`src/rtl/uart_rx_deserializer.sv`:
```
// 8N1 UART receiver with 2-flop synchronizer, one-deep holding register and sticky errors.
// Define UART_RX_PARITY_EN to add an even-parity bit and a live Parity_Err.
module uart_rx_deserializer #(
   parameter int BIT_CLKS = 650
) (
   input  logic       Clock_In,
   input  logic       Reset,
   input  logic       Rx_In,
   output logic [7:0] Rx_Data,
   output logic       Rx_Valid,
   input  logic       Rx_Ready,
   output logic       Frame_Err,
   output logic       Overrun_Err,
   output logic       Parity_Err,
   input  logic       Err_Clr
);

   localparam logic [11:0] HALF = 12'(BIT_CLKS / 2);
   localparam logic [11:0] LAST = 12'(BIT_CLKS - 1);

   typedef enum logic [2:0] {
      IDLE,
      START,
      DATA,
`ifdef UART_RX_PARITY_EN
      PARITY,
`endif
      STOP
   } state_t;

   state_t      state_q, state_d;
   logic        sync1_q, sync2_q, prev_q;
   logic [11:0] cnt_q, cnt_d;
   logic [2:0]  bit_q, bit_d;
   logic [7:0]  shift_q, shift_d;
   logic [7:0]  data_q, data_d;
   logic        valid_q, valid_d;
   logic        ferr_q, ferr_d;
   logic        oerr_q, oerr_d;
   logic        strobe, deliver;
   logic        ferr_set, oerr_set, perr_set;

   always_ff @(posedge Clock_In or negedge Reset) begin
      if (!Reset) begin
         sync1_q <= 1'b1;
         sync2_q <= 1'b1;
         prev_q  <= 1'b1;
         state_q <= IDLE;
         cnt_q   <= '0;
         bit_q   <= '0;
         shift_q <= '0;
         data_q  <= '0;
         valid_q <= 1'b0;
         ferr_q  <= 1'b0;
         oerr_q  <= 1'b0;
      end else begin
         sync1_q <= Rx_In;
         sync2_q <= sync1_q;
         prev_q  <= sync2_q;
         state_q <= state_d;
         cnt_q   <= cnt_d;
         bit_q   <= bit_d;
         shift_q <= shift_d;
         data_q  <= data_d;
         valid_q <= valid_d;
         ferr_q  <= ferr_d;
         oerr_q  <= oerr_d;
      end
   end

   always_comb begin
      state_d  = state_q;
      cnt_d    = cnt_q;
      bit_d    = bit_q;
      shift_d  = shift_q;
      data_d   = data_q;
      valid_d  = valid_q;
      deliver  = 1'b0;
      ferr_set = 1'b0;
      oerr_set = 1'b0;
      perr_set = 1'b0;
      strobe   = (state_q != IDLE) && (cnt_q == LAST);

      if (state_q != IDLE) begin
         cnt_d = strobe ? 12'd0 : cnt_q + 12'd1;
      end

      unique case (state_q)
         IDLE: begin
            if (prev_q && !sync2_q) begin
               cnt_d   = HALF;
               state_d = START;
            end
         end
         START: begin
            if (strobe) begin
               bit_d   = 3'd0;
               state_d = sync2_q ? IDLE : DATA;
            end
         end
         DATA: begin
            if (strobe) begin
               shift_d = {sync2_q, shift_q[7:1]};
               bit_d   = bit_q + 3'd1;
               if (bit_q == 3'd7) begin
`ifdef UART_RX_PARITY_EN
                  state_d = PARITY;
`else
                  state_d = STOP;
`endif
               end
            end
         end
`ifdef UART_RX_PARITY_EN
         PARITY: begin
            if (strobe) begin
               perr_set = ^{shift_q, sync2_q};
               state_d  = STOP;
            end
         end
`endif
         STOP: begin
            if (strobe) begin
               ferr_set = !sync2_q;
               deliver  = sync2_q;
               state_d  = IDLE;
            end
         end
         default: state_d = IDLE;
      endcase

      if (valid_q && Rx_Ready) begin
         valid_d = 1'b0;
      end
      // A full register that is being drained this edge can still take the new byte
      if (deliver) begin
         if (!valid_q || Rx_Ready) begin
            data_d  = shift_q;
            valid_d = 1'b1;
         end else begin
            oerr_set = 1'b1;
         end
      end

      ferr_d = ferr_set | (ferr_q & ~Err_Clr);
      oerr_d = oerr_set | (oerr_q & ~Err_Clr);
   end

`ifdef UART_RX_PARITY_EN
   logic perr_q;
   always_ff @(posedge Clock_In or negedge Reset) begin
      if (!Reset) begin
         perr_q <= 1'b0;
      end else begin
         perr_q <= perr_set | (perr_q & ~Err_Clr);
      end
   end
   assign Parity_Err = perr_q;
`else
   logic unused_perr;
   assign unused_perr = perr_set;
   assign Parity_Err  = 1'b0;
`endif

   assign Rx_Data     = data_q;
   assign Rx_Valid    = valid_q;
   assign Frame_Err   = ferr_q;
   assign Overrun_Err = oerr_q;

endmodule
```
`config.mk`:
```
export PLATFORM = asap7
export DESIGN_NAME = uart_rx_deserializer
export DESIGN_NICKNAME = d
export VERILOG_FILES = /design/src/rtl/uart_rx_deserializer.sv
export SDC_FILE = /design/constraint.sdc
export NUM_CORES = 1
export LEC_CHECK = 0
export BUFFER_PORTS_ARGS = -buffer_cell BUFx3_ASAP7_75t_R
export CAP_MARGIN = 20
export CORE_MARGIN = 2.5
export CORE_UTILIZATION = 55
export CORNER = BC
export DETAILED_ROUTE_END_ITERATION = 12
export GPL_TIMING_DRIVEN = 0
export PLACE_DENSITY = 0.76
export SYNTH_ARGS = -nofsm -noshare
export SYNTH_HDL_FRONTEND = slang
export SYNTH_SLANG_ARGS = --single-unit
```
`constraint.sdc`:
```
# times in ps, capacitances in fF
create_clock -name Clock_In -period 490 [get_ports Clock_In]
set_input_delay 98 -clock Clock_In [delete_from_list [all_inputs] [get_ports Clock_In]]
set_output_delay 98 -clock Clock_In [all_outputs]
set_load 10 [all_outputs]
```
==> results of run 1 <==
[worst max-delay path, delay by kind of cell, from the launching register on]
| kind | cells | cell delay, ps |
|---|---|---|
| flops | 1 | 53 |
| buf+inv | 2 | 31 |
[sequential cells by signal (all words and copies together) (netlist names)]
register	count
Frame_Err	1
Overrun_Err	1
sync1_q	1
state_q	2
bit_q	3
Rx_Data	8
prev_q	1
Rx_Valid	1
shift_q	8
sync2_q	1
cnt_q	12
[area by class of cell]
type | instances | area (sq um)
sequential | 39 | 14.8
multi-input combinational | 104 | 10.9
inverter | 29 | 1.27
buffer | 7 | 0.612
tap | 50 | 1.46
tie | 40 | 1.75
clock inverter | 1 | 0.0729
fill | 254 | 14.5
timing repair buffer | 15 | 1.31
clock buffer | 7 | 0.773
[kinds of logic after synthesis]
family | Yosys count
compound gates | 45
flops | 39
other cells | 2
xor+xnor | 4
simple gates | 55
buf+inv | 36
[report_power, final]
part	switching [W]	internal, W
combinational	0.0000431	0.0000342
clock	0.0000397	0.0000379
sequential	0.0000158	0.000108
[worst max-delay path by stage]
stage	slack [ps]	to	from	cells after the start
CTS	267	Rx_Valid	Rx_Valid	2
floorplan	289	cnt_q[11]	state_q[0]	6
global route	262	Rx_Valid	Rx_Valid	2
global placement	273	Rx_Data[5]	Rx_Ready	5
detailed placement	273	Rx_Data[5]	Rx_Ready	5
finish	268	Rx_Valid	Rx_Valid	2
[per-layer routing]
layer	vias to the layer above	GRT usage, %	share of wire, %
M7	-	0	0
M6	0	0	0
M5	0	1.01	2.1
M4	13	1.48	9.3
M3	104	7.99	50
M2	972	9.26	38
M1	678	-	-
[cells in the mapped netlist (all sizes together), types with 2 or more instances]
cell type	number
AOI21	16
OAI21	5
BUF	7
AND2	9
NOR2	7
OR3	8
INV	29
OR5	3
DFFASRHQN	39
XNOR2	3
AO32	2
AO21	6
NAND2	11
OA21	11
AND3	8
OR4	6
[through the flow]
step           total power, W  hold WS (ps)  instances  setup slack, ps  utilization [%]
3_3_place_gp         0.000201          31.5        284              273             67.7
2_1_floorplan        0.000192          30.8        219              289                -
4_1_cts              0.000278          32.6        292              267             69.5
6_report             0.000278          32.1        292              268             69.5
5_1_grt              0.000287          34.4        292              262             69.5
3_5_place_dp         0.000203          32.2        284              273             67.7
==> impl_metrics.yaml, run 1 <==
cells_and_area:
  nets: 246
  layout_common_cells: "DFFASRHQNx1, TIEHIx1, INVx1, BUFx3, AOI21x1"
  design_area_sq_um: 32.9
  synthToLayoutAreaGrowth_pct: 19.1
  drive_above_1_share_pct: 23.1
  n_antenna_cell: 0
logic_synthesis:
  synth_compound_gate_area_share_pct: 18.5
  netlist_instances: 181
  synth_xor_area_share_pct: 2.37
  synth_area_sq_um: 27.6
  yosys.area_share.simple_pct: 18.6
  synth_comb_area_leader: "simple AND/OR/NAND/NOR gates"
  ys_ff_latch: 39
  yosysSeqAreaShare_pct: 53.5
  yosysTopAreaCell: "DFFASRHQNx1"
  ys_types: 31
  netlist.area_leader.share_pct: 53.5
  synth-main-ff-cell: "DFFASRHQNx1"
  async_flop_share_pct: 100
  postSynthAreaPerCell_sq_um: 0.153
  synth.area.top_cells: "DFFASRHQNx1, AOI21x1, INVx1"
  ys.warnings.count: 1
  synthAdderAreaFrac_pct: 0
power_and_ir_drop:
  p_per_area_nw_per_um2: 8450
  leakage_nw: 16.6
  peakVddDrop_v: 0.00175
die:
  die-area_sq_um: 146
  fp.coreArea_sq_um: 47.4
  io_pins: 17
  die_w_microns: 12.1
  std_cell_rows: 25
  start_util_pct: 58.3
  die_y_microns: 12.1
timing:
  fin_tns_setup_ps: 0
  hold_viol: 0
  slew_headroom_pct: 72.0
  post-route-period-util_pct: 45.4
  drv_slew: 0
  fin_worst_skew_ps: 3.22
  timing.final.crit_period_ps: 222
  worstMarginPinSlew_ps: 89.5
  setup_violations: 0
  rsz0062_at_grt: "no"
  max_freq_mhz: 4500
worst_hold_path:
  hp-class: "reg2reg"
  worst_hold_startpoint: "sync1_q"
  hold_depth: 1
  min_to: "sync2_q"
detailed_routing:
  wl_m2_microns: 182
  drt-initial-drc-count: 42
  drt_drc_violations_left: 0
  vias: 1767
  postRouteAntennaNets: 0
  wl_m3_microns: 236
  post_drt_wl_per_cell_microns: 1.62
  wl_microns: 473
  drtPass1Iterations: 2
  viasPerCell: 6.05
  wl_m4_microns: 44
clocking:
  cts_buffers: 5
  hold_buffers: 0
  clkTransAtPathRegs_ps: 27
  clk_path_buf_depth: 2
  cts_tree: "done"
  ctsResizeCount: 0
  clk_latency_ps: 39
  cts.sinks: 39
  cts_setup_buffers: 0
  htreeDepth: 2
  clk_root_buffer_cell: "BUFx2"
setup_path:
  critPathRequiredTime_ps: 392
  r2r_slack_ps: 274
  cp.arrival_ps: 124
  worst-path-max-fanout: 3
  critPathLaunchType: "register"
  slowest_stage: "DFFASRHQNx1"
  worstReg2RegEnd: "cnt_q[11]"
  r2r_cells: 6
  r2r-start: "state_q[0]"
  cp_cell_sequence: "INVx1 -> BUFx3"
  crit_path_end_kind: "output pin"
  worst_path_largest_cell_delay_ps: 53
  crit_type: "reg2out"
global_routing:
  grt_pass1_wl_microns: 796
  grt_max_degree: 40
  grt-ovfl-total: 0
  grt_pass1_vias: 1672
  grt_use_total_pct: 4.07
outcome:
  status: "finished clean"
placed_design:
  port_buffers: 15
  place_area_sq_um: 32.1
  hpwl_microns: 359
  gp_congestion: 0.533
job:
  drv_cap: 0
(Power assumes the default switching activity.)
==> run 2, diff against run 1 <==
CORE_UTILIZATION = 53   (was 55)
clock period = 185 ps   (was 490 ps; I/O delays follow)
==> impl_metrics.yaml, run 2 (synthesized netlist as in run 1, its figures left out) <==
setup_path:
  cp_cell_sequence: "INVx1 -> OR4x1 -> OR3x2 -> BUFx6f -> NOR2x2 -> AO22x2"
  cp.arrival_ps: 221
  slowest_stage: "DFFASRHQNx1"
  crit_end: "bit_q[1]"
  worst_path_largest_cell_delay_ps: 51
  worstReg2RegEnd: "bit_q[1]"
  critical_path.startpoint: "cnt_q[10]"
  crit_path_end_kind: "register"
  worst-path-max-fanout: 8
  critPathLaunchType: "register"
  r2r-start: "cnt_q[10]"
  critPathRequiredTime_ps: 211
  r2r_slack_ps: -9
  crit_type: "reg2reg"
  r2r_cells: 6
cells_and_area:
  fillers: 271
  largest_reg_flops: 12
  synthToLayoutAreaGrowth_pct: 29.7
  fin_cells: 321
  layout_common_cells: "BUFx3, DFFASRHQNx1, TIEHIx1, INVx1, AOI21x1"
  nets: 275
  top_register: "cnt_q"
  drive_above_1_share_pct: 33.5
  design_area_sq_um: 35.9
  n_antenna_cell: 0
  final_common_cell: "BUFx3"
power_and_ir_drop:
  peakVddDrop_v: 0.00578
  leakage_nw: 20.7
  p_per_area_nw_per_um2: 21200
placed_design:
  port_buffers: 15
  dp_cells: 286
  hpwl_microns: 320
  gp_congestion: 0.526
  place_area_sq_um: 32.2
die:
  die_y_microns: 12.2
  std_cell_rows: 26
  io_pins: 17
  die_w_microns: 12.2
  start_util_pct: 54.8
  fp.coreArea_sq_um: 50.4
  die-area_sq_um: 149
clocking:
  clk_latency_ps: 39
  cts_tree: "done"
  htreeDepth: 2
  cts_buffers: 5
  clkTransAtPathRegs_ps: 24
  cts.sinks: 39
  clk_root_buffer_cell: "BUFx2"
  clk_path_buf_depth: 2
timing:
  slew_headroom_pct: 71.5
  timing.final.crit_period_ps: 194
  hold_viol: 0
  post-route-period-util_pct: 105
  worstMarginPinSlew_ps: 91.2
  setup_slack_ps: -9.28
  setup_violations: 23
  fin_worst_skew_ps: 3.80
  rsz0062_at_grt: "yes"
  drv_slew: 0
  max_freq_mhz: 5150
job:
  drv_cap: 0
outcome:
  violations: "negative setup slack"
  status: "finished with violations"
global_routing:
  grt_use_total_pct: 3.81
  grt_max_degree: 40
  grt_pass1_vias: 1583
  grt_pass1_wl_microns: 757
  grt-ovfl-total: 0
worst_hold_path:
  hp-class: "in2reg"
detailed_routing:
  drt_drc_violations_left: 0
  postRouteAntennaNets: 0
  vias: 1961
  post_drt_wl_per_cell_microns: 1.52
  viasPerCell: 6.11
  drtPass1Iterations: 3
  drt-initial-drc-count: 67
  wl_microns: 488
[run 2: per-stage QoR]
| stage | power, W | utilization [%] | hold slack (ps) | setup WS (ps) | TNS [ps] |
|---|---|---|---|---|---|
| floorplan | 0.000512 | - | 11.2 | -8.97 | -38.5 |
| global placement | 0.000535 | 63.9 | 31.3 | -19.2 | -241 |
| detailed placement | 0.000537 | 63.9 | 32.2 | -19.3 | -240 |
| CTS | 0.000710 | 67.4 | 5.62 | -9.28 | -131 |
| global route | 0.000786 | 71.1 | 3.35 | -13.8 | -244 |
| finish | 0.000760 | 71.1 | 5.80 | -9.28 | -160 |
[run 2: how the worst min path moves through the flow]
stage	to	from	depth (start not counted)
after floorplan	prev_q	Reset	0
after global placement	sync2_q	sync1_q	1
after detailed placement	sync2_q	sync1_q	1
after CTS	sync1_q	Rx_In	2
after global routing	sync1_q	Rx_In	2
final	sync1_q	Rx_In	2
[run 2: layout make-up]
class	instances	area [sq um]	area share [%]
Sequential cell	39	14.8	41.2
Multi-Input combinational cell	104	11.2	31.4
Timing Repair Buffer	45	4.16	11.6
Tie cell	40	1.75	4.88
Tap cell	52	1.52	4.23
Inverter	29	1.28	3.58
Buffer	6	0.685	1.91
Clock buffer	6	0.437	1.22
[run 2: metal layers]
metal | part of all wire (%) | global-route usage [%] | up-vias | wire [microns]
M6 | 0 | 0 | 0 | 0
M3 | 48 | 6.57 | 104 | 233
M4 | 9.0 | 1.44 | 13 | 44
M1 | - | - | 732 | -
M5 | 2.0 | 1.09 | 0 | 10
M7 | 0 | 0 | - | 0
M2 | 41 | 9.57 | 1112 | 200
[run 2: what timing repair did]
item | CTS | global route
hold buffers | 1 | 0
endpoints found under the hold margin | 1 | 0
setup endpoints to repair | 29 | 27
setup buffers | 11 | 18
cloned | 0 | 1
resized for setup | 9 | 5
pin swaps | 7 | 8
[run 2: critical path, delay by kind of cell, from the launching register on]
| kind | cells | cell delay, ps |
|---|---|---|
| buf+inv | 2 | 25 |
| flops | 1 | 51 |
| simple gates | 3 | 84 |
| compound gates | 1 | 19 |
[run 2: power breakdown]
part	internal [W]	total (W)	switching [W]
combinational	0.000158	0.000303	0.000145
sequential	0.000285	0.000317	0.0000319
clock	0.0000436	0.000139	0.0000958
==> run 3, diff against run 2 <==
CORE_UTILIZATION = 48   (was 53)
CTS_BUF_LIST = BUFx8_ASAP7_75t_R BUFx16f_ASAP7_75t_R   (was unset)
PLACE_DENSITY = 0.71   (was 0.76)
==> impl_metrics.yaml, run 3 (synthesized netlist as in run 1, its figures left out) <==
global_routing:
  grt_pass1_vias: 1777
  grt-ovfl-total: 0
  grt_use_total_pct: 3.93
  grt_pass1_wl_microns: 838
  grt_max_degree: 40
timing:
  fin_tns_setup_ps: -60.8
  fin_worst_skew_ps: 1.82
  slew_headroom_pct: 69.8
  worstMarginPinSlew_ps: 96.7
  drv_slew: 0
  max_freq_mhz: 5190
  hold_viol: 0
  timing.final.crit_period_ps: 193
  post-route-period-util_pct: 104
  setup_slack_ps: -7.76
  setup_violations: 10
  rsz0062_at_grt: "yes"
setup_path:
  worstReg2RegEnd: "Rx_Data[1]"
  worst_path_largest_cell_delay_ps: 57
  worst-path-max-fanout: 8
  slowest_stage: "OR5x2"
  path_depth: 5
  cpLargestDelayFamily: "simple AND/OR/NAND/NOR gates"
  r2r_slack_ps: -8
  r2r_cells: 5
  crit_type: "reg2reg"
  crit_path_end_kind: "register"
  critical_path.startpoint: "cnt_q[4]"
  critPathLaunchType: "register"
  r2r-start: "cnt_q[4]"
  worst-path-buf-inv: 1
  cp.arrival_ps: 216
  critPathRequiredTime_ps: 208
  cp_cell_sequence: "INVx1 -> OR4x1 -> OR5x2 -> AND2x4 -> AOI21x1"
  crit_end: "Rx_Data[1]"
placed_design:
  port_buffers: 15
  gp_congestion: 0.499
  place_area_sq_um: 32.3
  hpwl_microns: 342
detailed_routing:
  wl_m4_microns: 36
  drt_drc_violations_left: 0
  vias: 1872
  wl_m2_microns: 196
  wl_m3_microns: 248
  post_drt_wl_per_cell_microns: 1.56
  postRouteAntennaNets: 0
  viasPerCell: 5.85
  wl_microns: 499
  drtPass1Iterations: 3
  drt-initial-drc-count: 48
power_and_ir_drop:
  p_per_area_nw_per_um2: 23700
  total_power_w: 0.000870
  leakage_nw: 21.6
  peakVddDrop_v: 0.00530
cells_and_area:
  utilization_pct: 67.0
  design_area_sq_um: 36.6
  synthToLayoutAreaGrowth_pct: 32.5
  largest_reg_flops: 12
  drive_above_1_share_pct: 32.3
  nets: 270
  fillers: 283
  layout_common_cells: "DFFASRHQNx1, TIEHIx1, BUFx3, INVx1, AOI21x1"
  n_antenna_cell: 0
  top_register: "cnt_q"
die:
  io_pins: 17
  die_w_microns: 12.6
  fp.coreArea_sq_um: 54.7
  start_util_pct: 50.5
  die-area_sq_um: 158
  std_cell_rows: 27
  die_y_microns: 12.6
clocking:
  cts_buffers: 5
  cts.sinks: 39
  clk_root_buffer_cell: "BUFx8"
  clk_path_buf_depth: 2
  clk_latency_ps: 36
  cts_tree: "done"
  htreeDepth: 2
  clkTransAtPathRegs_ps: 12
job:
  drv_cap: 0
outcome:
  violations: "negative setup slack"
  status: "finished with violations"
worst_hold_path:
  worst_hold_startpoint: "Rx_In"
  hp-class: "in2reg"
[run 3: worst min path at each step]
stage | to | slack (ps) | cells past startpoint
2_1_floorplan | prev_q | 11 | 0
5_1_grt | sync1_q | 10 | 2
4_1_cts | sync1_q | 9 | 2
3_5_place_dp | sync2_q | 32 | 1
3_3_place_gp | sync2_q | 32 | 1
6_report | sync1_q | 10 | 2
[run 3: final cells by class]
| type | instances | area [sq um] | area share (%) |
|---|---|---|---|
| flip-flops and latches | 39 | 14.8 | 40.4 |
| multi-input cells | 104 | 11.6 | 31.6 |
| repair buffers | 42 | 4.07 | 11.1 |
| tie cells | 40 | 1.75 | 4.78 |
| well taps | 54 | 1.57 | 4.30 |
| inverters | 29 | 1.28 | 3.50 |
| clock buffers | 5 | 0.875 | 2.39 |
| plain buffers | 4 | 0.481 | 1.31 |
| clock inverters | 3 | 0.233 | 0.637 |
[run 3: per-layer routing]
| layer | up-vias | part of all wire (%) | global-route usage (%) |
|---|---|---|---|
| M5 | 0 | 3.4 | 1.40 |
| M7 | - | 0 | 0 |
| M4 | 16 | 7.2 | 1.18 |
| M6 | 0 | 0 | 0 |
| M2 | 1036 | 39 | 8.69 |
| M3 | 96 | 50 | 7.82 |
| M1 | 724 | - | - |
[run 3: report_power, final]
group / switching (W) / leakage [nW] / internal, W
logic: 0.000144 / 16.3 / 0.000156
clock network: 0.000118 / 0.924 / 0.000131
registers: 0.0000333 / 4.38 / 0.000287
total: 0.000295 / 21.6 / 0.000575
[run 3: repair_timing]
action / in CTS / in global routing
resized for setup: 15 / 9
setup buffers: 17 / 8
cloned: 1 / 0
hold endpoints to repair: 1 / 0
pin swaps: 9 / 11
hold buffers: 1 / 0
setup endpoints to repair: 29 / 29
[run 3: per-stage QoR]
| stage | worst slack (ps) | hold WS [ps] | instances |
|---|---|---|---|
| 2_1_floorplan | -8.97 | 11.2 | 219 |
| 3_3_place_gp | -17.3 | 31.7 | 288 |
| 3_5_place_dp | -20.1 | 32.2 | 288 |
| 4_1_cts | -10.8 | 9.41 | 315 |
| 5_1_grt | -11.4 | 9.53 | 320 |
| 6_report | -7.76 | 10.1 | 320 |
